## src/rtl/bin_level_monitor.sv

```systemverilog
// bin_level_monitor
//   Averages three raw bin fill readings over windows of 2^AVG_LOG2 ticks and
//   publishes, per bin, the averaged reading, an LED thermometer bar, a 0-9
//   decimal level and a hysteretic full alarm, with a valid/ready handshake.
// Ports
//   Clk, Rst                 clock, async active-high reset
//   tick                     one-cycle sample enable
//   level_raw1..3   [7:0]    raw fill readings
//   SENSOR_bin1..3  [7:0]    averaged reading
//   STATUS_bin1..3  [7:0]    thermometer bar (bit k lit at >= 32k+16)
//   VALUE_bin1..3   [3:0]    decimal level 0-9
//   full_alarm      [2:0]    per-bin full flag (set at 9, clear at <= 7)
//   out_valid / out_ready    result handshake
//   overrun                  sticky: an unaccepted result was overwritten
module bin_level_monitor #(
  parameter int AVG_LOG2 = 2
) (
  input  logic       Clk,
  input  logic       Rst,
  input  logic       tick,
  input  logic [7:0] level_raw1,
  input  logic [7:0] level_raw2,
  input  logic [7:0] level_raw3,
  output logic [7:0] SENSOR_bin1,
  output logic [7:0] SENSOR_bin2,
  output logic [7:0] SENSOR_bin3,
  output logic [7:0] STATUS_bin1,
  output logic [7:0] STATUS_bin2,
  output logic [7:0] STATUS_bin3,
  output logic [3:0] VALUE_bin1,
  output logic [3:0] VALUE_bin2,
  output logic [3:0] VALUE_bin3,
  output logic [2:0] full_alarm,
  output logic       out_valid,
  input  logic       out_ready,
  output logic       overrun
);
  localparam int ACC_W = 8 + AVG_LOG2;

  typedef enum logic {ACCUM, COMPUTE} state_t;

  state_t                      state_q, state_d;
  logic [2:0][ACC_W-1:0]       acc_q, acc_d, sum_q, sum_d;
  logic [AVG_LOG2-1:0]         cnt_q, cnt_d;
  logic [2:0][7:0]             sensor_q, sensor_d, status_q, status_d;
  logic [2:0][3:0]             value_q, value_d;
  logic [2:0]                  alarm_q, alarm_d;
  logic                        valid_q, valid_d, ovr_q, ovr_d;

  logic [2:0][7:0]             raw, avg, bar;
  logic [2:0][11:0]            prod;
  logic [2:0][3:0]             dec;
  logic                        last_tick;

  assign raw       = {level_raw3, level_raw2, level_raw1};
  assign last_tick = tick && (cnt_q == '1);

  // Result datapath, evaluated from the latched window sums.
  always_comb begin
    for (int b = 0; b < 3; b++) begin
      avg[b]  = sum_q[b][ACC_W-1:AVG_LOG2];
      prod[b] = {4'd0, avg[b]} * 12'd10;
      dec[b]  = prod[b][11:8];
      for (int k = 0; k < 8; k++)
        bar[b][k] = (avg[b] >= 8'(32 * k + 16));
    end
  end

  always_comb begin
    state_d  = state_q;
    acc_d    = acc_q;
    cnt_d    = cnt_q;
    sum_d    = sum_q;
    sensor_d = sensor_q;
    status_d = status_q;
    value_d  = value_q;
    alarm_d  = alarm_q;
    valid_d  = valid_q;
    ovr_d    = ovr_q;

    // Sampling runs in both states so a tick in COMPUTE opens the next window.
    if (tick) begin
      for (int b = 0; b < 3; b++)
        acc_d[b] = acc_q[b] + ACC_W'(raw[b]);
      cnt_d = cnt_q + AVG_LOG2'(1);
      if (last_tick) begin
        sum_d = acc_d;
        acc_d = '0;
        cnt_d = '0;
      end
    end

    case (state_q)
      ACCUM:   if (last_tick) state_d = COMPUTE;
      COMPUTE: state_d = ACCUM;
      default: state_d = ACCUM;
    endcase

    if (state_q == COMPUTE) begin
      sensor_d = avg;
      status_d = bar;
      value_d  = dec;
      for (int b = 0; b < 3; b++) begin
        if (dec[b] == 4'd9)      alarm_d[b] = 1'b1;
        else if (dec[b] <= 4'd7) alarm_d[b] = 1'b0;
      end
      valid_d = 1'b1;
      // A same-edge accept consumes the old result, so only an unaccepted one overruns.
      if (valid_q && !out_ready) ovr_d = 1'b1;
    end else if (valid_q && out_ready) begin
      valid_d = 1'b0;
    end
  end

  always_ff @(posedge Clk or posedge Rst) begin
    if (Rst) state_q <= ACCUM;
    else     state_q <= state_d;
  end

  always_ff @(posedge Clk or posedge Rst) begin
    if (Rst) begin
      acc_q    <= '0;
      cnt_q    <= '0;
      sum_q    <= '0;
      sensor_q <= '0;
      status_q <= '0;
      value_q  <= '0;
      alarm_q  <= '0;
      valid_q  <= 1'b0;
      ovr_q    <= 1'b0;
    end else begin
      acc_q    <= acc_d;
      cnt_q    <= cnt_d;
      sum_q    <= sum_d;
      sensor_q <= sensor_d;
      status_q <= status_d;
      value_q  <= value_d;
      alarm_q  <= alarm_d;
      valid_q  <= valid_d;
      ovr_q    <= ovr_d;
    end
  end

  assign SENSOR_bin1 = sensor_q[0];
  assign SENSOR_bin2 = sensor_q[1];
  assign SENSOR_bin3 = sensor_q[2];
  assign STATUS_bin1 = status_q[0];
  assign STATUS_bin2 = status_q[1];
  assign STATUS_bin3 = status_q[2];
  assign VALUE_bin1  = value_q[0];
  assign VALUE_bin2  = value_q[1];
  assign VALUE_bin3  = value_q[2];
  assign full_alarm  = alarm_q;
  assign out_valid   = valid_q;
  assign overrun     = ovr_q;
endmodule

```

## config.mk

```make
export PLATFORM = ihp-sg13g2
export DESIGN_NAME = bin_level_monitor
export DESIGN_NICKNAME = d
export VERILOG_FILES = /design/src/rtl/bin_level_monitor.sv
export SDC_FILE = /design/constraint.sdc
export NUM_CORES = 1
export LEC_CHECK = 0
export BUFFER_PORTS_ARGS = -buffer_cell sg13g2_buf_2
export CAP_MARGIN = 5
export CORE_MARGIN = 20
export CORE_UTILIZATION = 30
export DETAILED_ROUTE_END_ITERATION = 7
export PLACE_DENSITY = 0.58
export SYNTH_ARGS = -nofsm -noshare
export SYNTH_HDL_FRONTEND = slang
export SYNTH_SLANG_ARGS = --single-unit
```

## constraint.sdc

```tcl
create_clock -name Clk -period 3.45 [get_ports Clk]
set_input_delay 0.5175 -clock Clk [delete_from_list [all_inputs] [get_ports Clk]]
set_output_delay 0.5175 -clock Clk [all_outputs]
set_load 0.02 [all_outputs]
```

## ihp-sg13g2_excerpts/config.mk

```make
# From ihp-sg13g2/config.mk (excerpt)
# The design's config.mk overrides what is set with ?=.
export DONT_USE_CELLS += \
sg13g2_lgcp_1 \
sg13g2_sighold \
sg13g2_slgcp_1 \
sg13g2_dfrbp_2
export CORE_MARGIN ?= 17.5
export PLACE_DENSITY ?= 0.65
export MIN_ROUTING_LAYER    ?= Metal2
export MAX_ROUTING_LAYER    ?= Metal5
```

## ihp-sg13g2_excerpts/tech.lef

```lef
# From ihp-sg13g2/lef/sg13g2_tech.lef (excerpt)
LAYER Metal2
  TYPE ROUTING ;
  DIRECTION VERTICAL ;
  PITCH 0.48 ;
  WIDTH 0.20 ;
END Metal2
LAYER Metal3
  TYPE ROUTING ;
  DIRECTION HORIZONTAL ;
  PITCH 0.42 ;
  WIDTH 0.20 ;
END Metal3
LAYER Metal4
  TYPE ROUTING ;
  DIRECTION VERTICAL ;
  PITCH 0.48 ;
  WIDTH 0.20 ;
END Metal4
LAYER Metal5
  TYPE ROUTING ;
  DIRECTION HORIZONTAL ;
  PITCH 0.42 ;
  WIDTH 0.20 ;
END Metal5
# From ihp-sg13g2/lef/sg13g2_stdcell.lef (excerpt)
SITE CoreSite
  CLASS CORE ;
  SIZE 0.48 BY 3.78 ;
END CoreSite
```

## ihp-sg13g2_excerpts/setRC.tcl

```tcl
# From ihp-sg13g2/setRC.tcl (excerpt)
# Resistance in kohm and capacitance in pF, per um of wire. Final timing uses extracted values instead.
set_layer_rc -layer Metal2 -resistance 2.53519E-03 -capacitance 1.69121E-04
set_layer_rc -layer Metal3 -resistance 1.54329E-03 -capacitance 1.82832E-04
set_layer_rc -layer Metal4 -resistance 6.31424E-04 -capacitance 1.66454E-04
set_layer_rc -layer Metal5 -resistance 6.84051E-04 -capacitance 8.57431E-05
set_wire_rc -signal -resistance 2.07259E-03 -capacitance 1.73072E-04
set_wire_rc -clock -resistance 2.48603E-03 -capacitance 1.44812E-04
```

## ihp-sg13g2_excerpts/cells.lib

```liberty
/* An excerpt, not the whole library; the values are those that the flow read. It holds, for a
   selection of cell families, the type with the most instances after synthesis (run 1). Some cells
   of the worst setup path after layout (run 1) are included. Some of that path's arcs have their
   delay table, in full. The other tables are samples, cut to their first index points. Everything
   else is left out. */
/* ihp-sg13g2/lib/sg13g2_stdcell_typ_1p20V_25C.lib */
library (sg13g2_stdcell_typ_1p20V_25C) {
  delay_model : table_lookup;
  capacitive_load_unit (1,pf);
  leakage_power_unit : "1pW";
  time_unit : "1ns";
  voltage_unit : "1V";
  nom_temperature : 25;
  nom_voltage : 1.2;
  operating_conditions (sg13g2_stdcell_typ_1p20V_25C) {
    process : 1;
    temperature : 25;
    voltage : 1.2;
  }
  power_lut_template (POWER_7x7ds1) {
    variable_1 : input_transition_time;
    variable_2 : total_output_net_capacitance;
  }
  lu_table_template (TIMING_DELAY_7x7ds1) {
    variable_1 : input_net_transition;
    variable_2 : total_output_net_capacitance;
  }
  power_lut_template (passive_POWER_7x1ds1) {
    variable_1 : input_transition_time;
  }
  cell (sg13g2_buf_1) {
    area : 7.2576;
    cell_leakage_power : 110.317;
    pin (X) {
      direction : "output";
      function : "A";
      timing () {
        related_pin : "A";
        timing_sense : positive_unate;
        timing_type : combinational;
        cell_rise (TIMING_DELAY_7x7ds1) {
          index_1 ("0.0186, 0.0966, 0.174, 0.3294, 0.6408, 1.263, 2.5074");
          index_2 ("0.001, 0.0234, 0.039, 0.0648, 0.108, 0.18, 0.3");
          values ( \
            "0.0497009, 0.115315, 0.158891, 0.230819, 0.350969, 0.551218, 0.884669", \
            "0.0829743, 0.149228, 0.192875, 0.26469, 0.385024, 0.585176, 0.91895", \
            "0.103788, 0.170779, 0.214343, 0.286279, 0.406452, 0.606907, 0.940268", \
            "0.132908, 0.202704, 0.246186, 0.317797, 0.437829, 0.63809, 0.971759", \
            "0.172056, 0.249008, 0.292117, 0.363637, 0.483223, 0.683356, 1.01661", \
            "0.224761, 0.315172, 0.358203, 0.429152, 0.5489, 0.747993, 1.08054", \
            "0.295565, 0.406667, 0.45348, 0.525325, 0.64542, 0.845755, 1.1786" \
          );
        }
      }
    }
    pin (A) {
      direction : "input";
      capacitance : 0.00226339;
    }
  }
  cell (sg13g2_dfrbpq_1) {
    area : 48.9888;
    cell_leakage_power : 510.516;
    pin (Q) {
      direction : "output";
      function : "IQ";
    }
    pin (CLK) {
      direction : "input";
      capacitance : 0.00276968;
      internal_power () {
        rise_power (passive_POWER_7x1ds1) {
          index_1 ("0.0186, 0.0966, 0.174");
          values ( \
            "0.0110468, 0.0106605, 0.0106869" \
          );
        }
      }
    }
    pin (D) {
      direction : "input";
      capacitance : 0.00141962;
    }
    pin (RESET_B) {
      direction : "input";
      capacitance : 0.00508666;
    }
    ff (IQ,IQN) {
      clear : "RESET_B'";
      clocked_on : "CLK";
      next_state : "D";
    }
  }
  cell (sg13g2_nand2_1) {
    area : 7.2576;
    cell_leakage_power : 81.2456;
    pin (Y) {
      direction : "output";
      function : "!(A*B)";
    }
    pin (A) {
      direction : "input";
      capacitance : 0.00288593;
    }
    pin (B) {
      direction : "input";
      capacitance : 0.00297812;
    }
  }
  cell (sg13g2_nor2_1) {
    area : 7.2576;
    cell_leakage_power : 82.9235;
    pin (Y) {
      direction : "output";
      function : "!(A+B)";
    }
    pin (A) {
      direction : "input";
      capacitance : 0.00304068;
    }
    pin (B) {
      direction : "input";
      capacitance : 0.00291906;
    }
  }
  cell (sg13g2_o21ai_1) {
    area : 9.072;
    cell_leakage_power : 126.64;
    pin (Y) {
      direction : "output";
      function : "!((A1+A2)*B1)";
      timing () {
        related_pin : "A1";
        timing_sense : negative_unate;
        timing_type : combinational;
        cell_rise (TIMING_DELAY_7x7ds1) {
          index_1 ("0.0186, 0.0966, 0.174, 0.3294, 0.6408, 1.263, 2.5074");
          index_2 ("0.001, 0.0234, 0.039, 0.0648, 0.108, 0.18, 0.3");
          values ( \
            "0.0668415, 0.223627, 0.330984, 0.508018, 0.804765, 1.29807, 2.12143", \
            "0.0953483, 0.256032, 0.363672, 0.540956, 0.837477, 1.33134, 2.15476", \
            "0.113884, 0.283765, 0.391799, 0.569293, 0.86581, 1.36012, 2.18272", \
            "0.14018, 0.334521, 0.447091, 0.626565, 0.923634, 1.41808, 2.24234", \
            "0.177062, 0.419033, 0.545726, 0.737104, 1.04045, 1.5361, 2.35958", \
            "0.230108, 0.545586, 0.69841, 0.92049, 1.25197, 1.76604, 2.59242", \
            "0.311662, 0.729801, 0.929623, 1.20332, 1.59581, 2.17108, 3.04503" \
          );
        }
      }
      internal_power () {
        related_pin : "B1";
        rise_power (POWER_7x7ds1) {
          index_1 ("0.0186, 0.0966, 0.174");
          index_2 ("0.001, 0.0234, 0.039");
          values ( \
            "0.00172614, 0.00224959, 0.00224182", \
            "0.00156982, 0.00200902, 0.00204874", \
            "0.00172095, 0.00186158, 0.00200056" \
          );
        }
      }
    }
    pin (A1) {
      direction : "input";
      capacitance : 0.00337155;
    }
    pin (A2) {
      direction : "input";
      capacitance : 0.0033406;
    }
    pin (B1) {
      direction : "input";
      capacitance : 0.00320963;
    }
  }
}
```

[Use of the excerpt's cells after synthesis (run 1)]
Cells by type
  dfrbpq_1: count 122, area 5976.6 sq um
  o21ai_1: count 109, area 988.8 sq um
  nand2_1: count 86, area 624.2 sq um
  nor2_1: count 64, area 464.5 sq um
  buf_1: count 57, area 413.7 sq um
  other types (27): count 405, area 4389.9 sq um
  total: count 843, area 12857.7 sq um

[Cell delays on the worst setup path of the routed design (run 1)]
Extracted parasitics: loads include the wires, and delays are computed at the effective capacitance, not at the whole load.
Launch
  kind: register -> register
  launch clock arrival: 0.3644 ns
Arcs
  dfrbpq_1: arc CLK -> Q, edges rise -> rise, wire delay to the input 0.0000 ns, input transition 0.0236 ns, fanout 4, load 0.0150 pF, cell delay 0.1994 ns
  buf_1: arc A -> X, edges rise -> rise, wire delay to the input 0.0002 ns, input transition 0.0692 ns, fanout 8, load 0.0391 pF, cell delay 0.1808 ns
  nand2b_1: arc B -> Y, edges rise -> fall, wire delay to the input 0.0002 ns, input transition 0.1644 ns, fanout 3, load 0.0129 pF, cell delay 0.1378 ns
  a21o_1: arc A2 -> X, edges fall -> fall, wire delay to the input 0.0001 ns, input transition 0.1003 ns, fanout 1, load 0.0036 pF, cell delay 0.1406 ns
  a22oi_1: arc B1 -> Y, edges fall -> rise, wire delay to the input 0.0000 ns, input transition 0.0295 ns, fanout 6, load 0.0332 pF, cell delay 0.2506 ns
  xor2_1: arc B -> X, edges rise -> fall, wire delay to the input 0.0007 ns, input transition 0.3035 ns, fanout 2, load 0.0078 pF, cell delay 0.1546 ns
  o21ai_1: arc A1 -> Y, edges fall -> rise, wire delay to the input 0.0000 ns, input transition 0.1128 ns, fanout 2, load 0.0131 pF, cell delay 0.1870 ns
  mux2_1: arc S -> X, edges rise -> fall, wire delay to the input 0.0002 ns, input transition 0.1640 ns, fanout 1, load 0.0044 pF, cell delay 0.2004 ns
  nand2_1: arc A -> Y, edges fall -> rise, wire delay to the input 0.0000 ns, input transition 0.0391 ns, fanout 1, load 0.0044 pF, cell delay 0.0389 ns
End of the path
  arrival: 1.8561 ns
  data required time: 3.6999 ns
  setup slack: 1.8438 ns

==> out/qor_table.md, run 1 <==
| Result | Value |
|:---|:---|
| Hold Path Origin | overrun$_DFFE_PP0P_ |
| Post-CTS sizing | 0 |
| Number of buffers inserted for hold repair after clock tree synthesis | 0 |
| Required time worst endpoint | 3.70 ns |
| Post-synthesis instance area | 12900 um2 |
| Leading cell types by count after synthesis | sg13g2_dfrbpq_1 (122), sg13g2_o21ai_1 (109), sg13g2_nand2_1 (86), sg13g2_nor2_1 (64), sg13g2_buf_1 (57) |
| Series of cell instances along the critical path | buf_1 -> nand2b_1 -> a21o_1 -> a22oi_1 -> xor2_1 -> o21ai_1 -> mux2_1 -> nand2_1 |
| Total via count after detailed routing | 6037 |
| Number of max-slew violations in the final report | 0 |
| Part of the power in combinational logic | 29.9% |
| Ratio of cells with drive above 1 in the final layout | 14.7% |
| Largest net degree at the start of global routing | 17 |
| Data arrival at the endpoint of the critical path | 1.86 ns |
| Routed WL per cell | 25.3 um |
| Initial cell density of the core | 30.5% |
| Clock skew | 0.00660 ns |
| Worst reg-to-reg setup slack | 1.84 ns |
| HPWL Detailed | 19.4 mm |
| Die height | 247 um |
| GRT Total Usage | 5.58% |
| Total iterations of the first detailed-routing run | 4 |
| Count of endpoints failing setup in the final report | 0 |
| Post-synthesis instance total | 843 |
| Area occupied by multi-input gates | 6090 um2 |
| Fmax achieved | 623 MHz |
| Vias per Instance | 6.05 |
| Area growth, synth to finish | 18.6% |
| Count of buffer and inverter cells on the critical path | 1 |
| Classification of the worst setup path | reg2reg |
| Violated checks | max-fanout violations |
| H-tree lvl count | 5 |
| CTS buffer count | 49 |
| Total negative slack | 0 ns |
| Final non-filler cell total | 998 |
| Via count of the first global-routing pass | 6361 |
| Antenna violations before repair | 0 |
| Switching share of total power | 29.4% |
| Worst R2R End | VALUE_bin1[0]$_DFFE_PP0P_ |
| Longest Clk Path Bufs | 3 |
| Post-synthesis sequential element count | 122 |
| Register share of total power | 43.4% |
| Net Switching | 2.12 mW |
| Net count after synthesis | 871 |
| Count of port buffers added during placement | 92 |
| Master of the slowest instance on the critical path | sg13g2_a22oi_1 |
| Worst-path fanout max | 8 |
| Flip-flop cell with the highest count after synthesis | sg13g2_dfrbpq_1 |
| Width of the die | 247 um |
| RSZ-0062 raised after global routing | false |
| Final critical path time including I/O delays and setup | 1.61 ns |
| Number of max-fanout violations in the final report | 1 |
| Antenna diode count | 0 |
| Top cells by area in the synthesized netlist | sg13g2_dfrbpq_1 (46%), sg13g2_o21ai_1 (7.7%), sg13g2_nand2_1 (4.9%) |
| Worst path top cell family by delay | compound AO/OA/AOI/OAI gates |
| Synth cell types | 32 |
| Largest stage delay, worst path | 0.25 ns |
| Number of rows in the core area | 54 |
| CTS Sinks | 122 |
| Area of the core | 42100 um2 |
| Status | finished with violations |
| Share of Yosys cell area claimed by the top area cell type | 46.5% |
| Tap Cells | 0 |
| Leakage component of the power | 1760 nW |
| Sequential-to-total area share from yosys stat | 46.5% |
| PwrDens | 473 nW/um2 |
| TritonCTS clock tree | built |
| Clock network power share | 26.7% |
| Transition time of the tightest slew-check pin | 0.303 ns |
| First DRT Iteration DRCs | 205 |
| Crit path from | avg[4]$_DFFE_PP0P_ |
| Post-CTS setup buffer count | 0 |
| Cell Count Post-Placement | 943 |
| CTS root buffer | sg13g2_buf_8 |
| Tot Pwr | 7.21 mW |
| Worst slew margin relative to its limit | 87.9% |
| Worst Hold End | overrun$_DFFE_PP0P_ |
| Ys Warns | 1 |
| Final hold violations | 0 |
| Number of remaining DRC errors | 0 |
| Syn_area_per_cell | 15.3 um2 |
| Post-route core utilization | 36.2% |
| Post-route worst hold slack | 0.283 ns |
| Max VDD drop | 0.00744 V |
| Pint | 5.08 mW |
| Area used by sequential logic in the layout | 5980 um2 |
| Clock slew at the register clock pins of the worst setup and hold paths | 0.02 ns |
| WL final | 25.3 mm |
| Setup crit end kind | register |
| Dominant cell by count in the synthesized netlist | sg13g2_dfrbpq_1 |
| Worst skew pair latency | 0.37 ns |
| Number of stages on the worst hold path | 1 |
| Number of primary I/O pins | 93 |
| Part of the cycle the worst path needs | 46.6% |
| Launching element type of the critical path | register |
| Area of the die | 61000 um2 |
| Startpoint of the worst-slack reg-to-reg timing path | avg[4]$_DFFE_PP0P_ |
| Remaining antenna violation count | 0 |
| Cell taking the most area after synthesis | sg13g2_dfrbpq_1 |
| Number of inserted filler cells in the final layout | 2730 |
| Residual overflow from global routing | 0 |
| Wire length of the first global-routing pass | 40.2 mm |
| Cells on worst reg2reg path | 8 |
| Hold WC Path Type | reg2reg |
| Final weighted congestion in routability-driven placement | 0.512 |
| Number of maximum-capacitance constraint violations | 0 |
| Final layout net count | 1022 |
[kinds of logic (layout without fill, tap and decap cells)]
group	count (synthesis)	after routing	synth area share, %
mux	26	26	3.67
flops	122	122	46.5
xor+xnor	46	46	5.19
compound gates	221	221	17.3
simple gates	314	314	21.1
buf+inv	114	269	6.17
[cell usage in the layout (no fill, tap or decap)]
cell	n
sg13g2_a21o_1	40
sg13g2_a221oi_1	7
sg13g2_nand2b_1	20
sg13g2_and2_1	20
sg13g2_nand2_2	1
sg13g2_buf_2	92
sg13g2_and3_1	4
sg13g2_xor2_1	17
sg13g2_nor3_1	30
sg13g2_a22oi_1	24
sg13g2_and3_2	1
sg13g2_or4_1	1
sg13g2_or3_1	5
sg13g2_nand4_1	17
sg13g2_xnor2_1	29
sg13g2_nor2b_1	9
sg13g2_nor2_2	2
sg13g2_nor2_1	64
sg13g2_buf_16	16
sg13g2_mux2_1	26
sg13g2_nor3_2	1
sg13g2_a21oi_1	41
sg13g2_nand2_1	86
sg13g2_inv_1	48
sg13g2_or2_1	14
sg13g2_nand3b_1	10
sg13g2_buf_1	80
sg13g2_dfrbpq_1	122
sg13g2_nor2b_2	1
sg13g2_buf_8	33
sg13g2_o21ai_1	109
sg13g2_nor4_1	9
sg13g2_nand3_1	19
[power groups by stage]
stage	logic (mW)	clock network, mW	registers, mW
final	2.16	1.92	3.13
after global routing	2.43	2.03	3.21
after CTS	2.18	1.94	3.14
after detailed placement	2.18	0	3.15
after global placement	2.15	0	3.15
after floorplan	1.54	0	3.15
[flip-flops by register name, summed over array words and instances, names as in the netlist, 8 cells and up]
signal	cells
SENSOR_bin1	8
STATUS_bin2	8
SENSOR_bin2	8
SENSOR_bin3	8
acc_q	30
STATUS_bin1	8
STATUS_bin3	8
avg	24
[metrics by stage]
step | instance area [um2] | worst slack [ns]
finish | 15200 | 1.84
global route | 15200 | 1.68
CTS | 15200 | 1.87
detailed placement | 13700 | 1.61
global placement | 13700 | 1.61
floorplan | 12900 | 0.636
[area by class of cell]
cell class	count	share of cell area [%]
clock buffers	49	9.87
clock inverters	6	0.214
inverters	42	1.50
flip-flops and latches	122	39.2
multi-input cells	607	39.9
repair buffers	172	9.28
[metal layers]
layer	wire [um]	vias up	GRT usage, %
Metal2	11900	2702	12.0
Metal5	2	-	0
Metal3	13200	58	10.4
Metal4	193	2	0
Metal1	-	3275	-
[worst max-delay path by stage]
stage	endpoint	slack, ns	cells after the start
after floorplan	SENSOR_bin1[0]$_DFFE_PP0P_	0.64	1
after global placement	acc_q[23]$_DFFE_PP0P_	1.61	9
after detailed placement	acc_q[23]$_DFFE_PP0P_	1.61	9
final	VALUE_bin1[0]$_DFFE_PP0P_	1.84	8
after global routing	VALUE_bin1[0]$_DFFE_PP0P_	1.68	8
after CTS	VALUE_bin1[0]$_DFFE_PP0P_	1.87	8
Note: power is estimated with default switching activity, not from simulation.
==> run 2: changes to the inputs <==
Clock period 3.45 ns to 1.55 ns, I/O delays scaled along.
==> out/qor_table.md, run 2 (synthesized netlist as in run 1, its figures left out) <==
| Result | Value |
|:---|:---|
| Largest stage delay, worst path | 0.24 ns |
| Series of cell instances along the critical path | a22oi_1 -> o21ai_1 -> a221oi_1 -> a221oi_1 -> o21ai_1 -> a21o_1 -> a21o_1 |
| GRT Total Usage | 5.66% |
| HPWL Detailed | 19.7 mm |
| Post-CTS sizing | 0 |
| Hold WC Path Type | in2reg |
| Launching element type of the critical path | register |
| Post-CTS setup buffer count | 0 |
| Total via count after detailed routing | 6109 |
| Final critical path time including I/O delays and setup | 1.43 ns |
| CTS root buffer | sg13g2_buf_8 |
| Cell Count Post-Placement | 956 |
| First DRT Iteration DRCs | 169 |
| Tap Cells | 0 |
| Wire length of the first global-routing pass | 40.8 mm |
| Number of buffers inserted for hold repair after clock tree synthesis | 0 |
| Total iterations of the first detailed-routing run | 4 |
| Number of primary I/O pins | 93 |
| WL final | 25.9 mm |
| Remaining antenna violation count | 0 |
| TritonCTS clock tree | built |
| Longest Clk Path Bufs | 3 |
| PwrDens | 1050 nW/um2 |
| Worst skew pair latency | 0.37 ns |
| RSZ-0062 raised after global routing | false |
| Fmax achieved | 697 MHz |
| Total non-filler cell area in the finished layout | 15400 um2 |
| Top reg by flops | acc_q |
| Residual overflow from global routing | 0 |
| Required time worst endpoint | 1.79 ns |
| H-tree lvl count | 5 |
| CTS Sinks | 122 |
| Classification of the worst setup path | reg2reg |
| Worst-path fanout max | 6 |
| Final non-filler cell total | 1011 |
| Cell area reported after detailed placement | 13900 um2 |
| Antenna violations before repair | 0 |
| Tot Pwr | 16.1 mW |
| Number of maximum-capacitance constraint violations | 0 |
| Ratio of cells with drive above 1 in the final layout | 15.7% |
| Part of the cycle the worst path needs | 92.6% |
| Transition time of the tightest slew-check pin | 0.267 ns |
| Area of the die | 61000 um2 |
| Largest register FFs | 30 |
| Number of rows in the core area | 54 |
| Max VDD drop | 0.00758 V |
| Count of endpoints failing setup in the final report | 0 |
| Final layout net count | 1035 |
| Final weighted congestion in routability-driven placement | 0.516 |
| Vias per Instance | 6.04 |
| Clock slew at the register clock pins of the worst setup and hold paths | 0.03 ns |
| Data arrival at the endpoint of the critical path | 1.68 ns |
| Final hold violations | 0 |
| Largest net degree at the start of global routing | 17 |
| Most common library cell in the layout ignoring fill and taps | sg13g2_dfrbpq_1 |
| Commonest cells after routing, fill and taps aside | sg13g2_dfrbpq_1 (122), sg13g2_o21ai_1 (109), sg13g2_buf_2 (101) |
| Number of max-fanout violations in the final report | 1 |
| Antenna diode count | 0 |
| Area of the core | 42100 um2 |
| Initial cell density of the core | 30.5% |
| Total negative slack | 0 ns |
| CTS buffer count | 49 |
| Status | finished with violations |
| Count of port buffers added during placement | 92 |
| Via count of the first global-routing pass | 6441 |
| Routed WL per cell | 25.6 um |
| Master of the slowest instance on the critical path | sg13g2_dfrbpq_1 |
| Setup crit end kind | register |
| Die height | 247 um |
| Worst slew margin relative to its limit | 89.4% |
| Width of the die | 247 um |
| Number of max-slew violations in the final report | 0 |
| Leakage component of the power | 1750 nW |
| Violated checks | max-fanout violations |
| Number of remaining DRC errors | 0 |
| Area growth, synth to finish | 19.7% |
| Clock skew | 0.00541 ns |
-- run 2: changes by cell type in the layout (fill, tap and decap cells not counted), sizes merged --
cell  previous run  this run
buf            221       234
-- run 2: cell type report --
| cell class | instances | area (um2) |
|---|---|---|
| Multi-Input combinational cell | 607 | 6090 |
| Timing Repair Buffer | 185 | 1560 |
| Sequential cell | 122 | 5980 |
| Clock inverter | 6 | 32.7 |
| Clock buffer | 49 | 1500 |
| Inverter | 42 | 230 |
| Fill cell | 2727 | 26700 |
-- run 2: report_power, final --
group,internal (mW),switching [mW]
Sequential,6.19,0.785
Combinational,2.09,2.77
Clock,3.06,1.21
Total,11.3,4.77
-- run 2: final timing paths --
check	start	depth (start not counted)	slack, ns	endpoint
worst max-delay path	acc_q[2]$_DFFE_PP0P_	7	0.12	acc_q[9]$_DFFE_PP0P_
worst min-delay path	tick	2	0.05	cnt_q[0]$_DFFE_PP0P_
worst max register to register	acc_q[2]$_DFFE_PP0P_	7	0.12	acc_q[9]$_DFFE_PP0P_
worst min register to register	overrun$_DFFE_PP0P_	1	0.28	overrun$_DFFE_PP0P_
max in group asynchronous	Rst	4	0.89	SENSOR_bin3[1]$_DFFE_PP0P_
min in group asynchronous	Rst	2	0.18	acc_q[3]$_DFFE_PP0P_
-- run 2: worst max-delay path: cells and delay by family, from the launching register on --
kind | cells | cell delay (ns)
compound gates | 7 | 1.08
flops | 1 | 0.24
-- run 2: stage by stage --
step           utilization [%]  setup WS, ns  hold slack (ns)
2_1_floorplan                -        0.0394            0.268
3_3_place_gp              32.9         0.133            0.274
3_5_place_dp              32.9        0.0800            0.275
4_1_cts                   36.5         0.144           0.0260
5_1_grt                   36.5       0.00113           0.0335
6_report                  36.5         0.115           0.0494
-- run 2: routing by layer --
metal	wire length (um)	vias to the layer above	track usage [%]
Metal5	5	-	0
Metal4	142	2	0.0357
Metal3	13500	39	10.8
Metal2	12300	2756	11.9
Metal1	-	3312	-
==> run 3: changes to the inputs <==
Settings changed: SETUP_SLACK_MARGIN from default to 0.3.
==> out/qor_table.md, run 3 (synthesized netlist as in run 1, its figures left out) <==
| Result | Value |
|:---|:---|
| Status | finished with violations |
| Violated checks | max-fanout violations |
| Part of the cycle the worst path needs | 85.0% |
| Via count of the first global-routing pass | 6405 |
| First DRT Iteration DRCs | 222 |
| Transition time of the tightest slew-check pin | 0.260 ns |
| GRT Total Usage | 5.77% |
| Cell area reported after detailed placement | 13800 um2 |
| Startpoint of the worst-slack reg-to-reg timing path | acc_q[21]$_DFFE_PP0P_ |
| Commonest cells after routing, fill and taps aside | sg13g2_buf_1 (119), sg13g2_o21ai_1 (109), sg13g2_buf_2 (109) |
| Setup crit end kind | register |
| Final critical path time including I/O delays and setup | 1.32 ns |
| Cell Count Post-Placement | 955 |
| Final weighted congestion in routability-driven placement | 0.512 |
| Launching element type of the critical path | register |
| Series of cell instances along the critical path | a22oi_1 -> buf_1 -> or3_1 -> and3_2 -> o21ai_1 -> a22oi_1 -> buf_2 -> or3_1 -> nand4_1 |
| Number of max-slew violations in the final report | 0 |
| Master of the slowest instance on the critical path | sg13g2_dfrbpq_2 |
| Total iterations of the first detailed-routing run | 4 |
| Longest Clk Path Bufs | 3 |
| HPWL Detailed | 19.9 mm |
| Ratio of cells with drive above 1 in the final layout | 20.4% |
| TritonCTS clock tree | built |
| Final non-filler cell total | 1061 |
| Required time worst endpoint | 1.79 ns |
| Number of maximum-capacitance constraint violations | 0 |
| Die height | 247 um |
| Routed WL per cell | 25.3 um |
| GRT Metal2 Usage | 12.4% |
| Largest stage delay, worst path | 0.19 ns |
| Width of the die | 247 um |
| Hold Path Origin | out_ready |
| Worst path top cell family by delay | simple AND/OR/NAND/NOR gates |
| Final hold violations | 0 |
| Number of remaining DRC errors | 0 |
| Worst-path fanout max | 4 |
| Number of inserted filler cells in the final layout | 2692 |
| Max VDD drop | 0.0101 V |
| Peak-usage layer in the global routing report | Metal2 |
| Total non-filler cell area in the finished layout | 16000 um2 |
| Metal4 Track Usage GR | 0.0428% |
| Global-route track usage on Metal3 | 10.7% |
| CTS root buffer | sg13g2_buf_8 |
| Largest net degree at the start of global routing | 17 |
| Initial cell density of the core | 30.5% |
| Total negative slack | 0 ns |
| Top reg by flops | acc_q |
| Count of buffer and inverter cells on the critical path | 2 |
| Number of stages on the worst hold path | 3 |
| Cells on worst reg2reg path | 9 |
| Number of max-fanout violations in the final report | 1 |
| Largest register FFs | 30 |
| Count of endpoints failing setup in the final report | 0 |
| Residual overflow from global routing | 0 |
| Classification of the worst setup path | reg2reg |
| Clock slew at the register clock pins of the worst setup and hold paths | 0.03 ns |
| Hold WC Path Type | in2reg |
| Vias per Instance | 5.89 |
| Final layout net count | 1085 |
| Number of buffers inserted for hold repair after clock tree synthesis | 0 |
| Post-route core utilization | 37.9% |
| Antenna diode count | 0 |
| Number of primary I/O pins | 93 |
| Leakage component of the power | 1730 nW |
| H-tree lvl count | 5 |
| Count of port buffers added during placement | 92 |
| Number of rows in the core area | 54 |
| Worst reg-to-reg setup slack | 0.23 ns |
| Wire length of the first global-routing pass | 41.5 mm |
| Worst slew margin relative to its limit | 89.6% |
| Clock skew | 0.00503 ns |
| Data arrival at the endpoint of the critical path | 1.56 ns |
| Area of the core | 42100 um2 |
| Tap Cells | 0 |
| Total via count after detailed routing | 6251 |
| Area of the die | 61000 um2 |
| Worst R2R End | acc_q[28]$_DFFE_PP0P_ |
| CTS buffer count | 49 |
| Fmax achieved | 759 MHz |
| Antenna violations before repair | 0 |
| Worst Hold End | out_valid$_DFFE_PP0P_ |
| Remaining antenna violation count | 0 |
| WL final | 26.8 mm |
| Worst skew pair latency | 0.37 ns |
| PwrDens | 1040 nW/um2 |
| Area growth, synth to finish | 24.2% |
| RSZ-0062 raised after global routing | true |
| CTS Sinks | 122 |
| Most common library cell in the layout ignoring fill and taps | sg13g2_buf_1 |
[run 3: layout make-up]
class	count	area, um2	area share (%)
clock buffers	49	1500	9.42
clock inverters	6	32.7	0.205
inverters	42	234	1.47
multi-input cells	607	6210	38.9
flip-flops and latches	122	6020	37.7
repair buffers	235	1970	12.4
[run 3: what timing repair did]
action / CTS / global route
pin swaps: 21 / 60
hold endpoints to repair: 0 / 0
setup endpoints to repair: 34 / 48
resized for setup: 11 / 41
setup buffers: 19 / 32
[run 3: report_power, final]
part | switching, mW | total (mW) | internal [mW]
sequential | 0.792 | 7.04 | 6.25
clock | 1.26 | 4.32 | 3.06
combinational | 2.92 | 5.29 | 2.37
total | 4.96 | 16.7 | 11.7
[run 3: per-stage QoR]
stage	setup WS [ns]	total power, mW	hold WS (ns)
finish	0.232	16.7	0.100
global route	0.120	17.6	0.0794
CTS	0.221	16.5	0.0708
detailed placement	0.0791	11.9	0.277
global placement	0.130	11.9	0.277
floorplan	0.314	10.4	0.268
[run 3: worst reg2reg max path, delay by kind of cell, from the launching register on]
family | cells | stage delay, ns
AO/OA/AOI/OAI | 3 | 0.32
buffers and inverters | 2 | 0.21
AND/OR/NAND/NOR | 4 | 0.47
flip-flops | 1 | 0.19
[run 3: layer usage]
metal / wire length, um / part of all wire (%)
Metal2: 13000 / 48
Metal3: 13600 / 51
Metal4: 250 / 0.93
Metal5: 0 / 0
[run 3: how the worst max path moves through the flow]
stage,from,to,cells past startpoint
2_1_floorplan,acc_q[2]$_DFFE_PP0P_,acc_q[9]$_DFFE_PP0P_,8
3_3_place_gp,level_raw1[1],acc_q[9]$_DFFE_PP0P_,8
3_5_place_dp,level_raw1[1],acc_q[9]$_DFFE_PP0P_,8
4_1_cts,acc_q[2]$_DFFE_PP0P_,avg[7]$_DFFE_PP0P_,8
5_1_grt,acc_q[1]$_DFFE_PP0P_,avg[7]$_DFFE_PP0P_,8
6_report,acc_q[21]$_DFFE_PP0P_,acc_q[28]$_DFFE_PP0P_,9
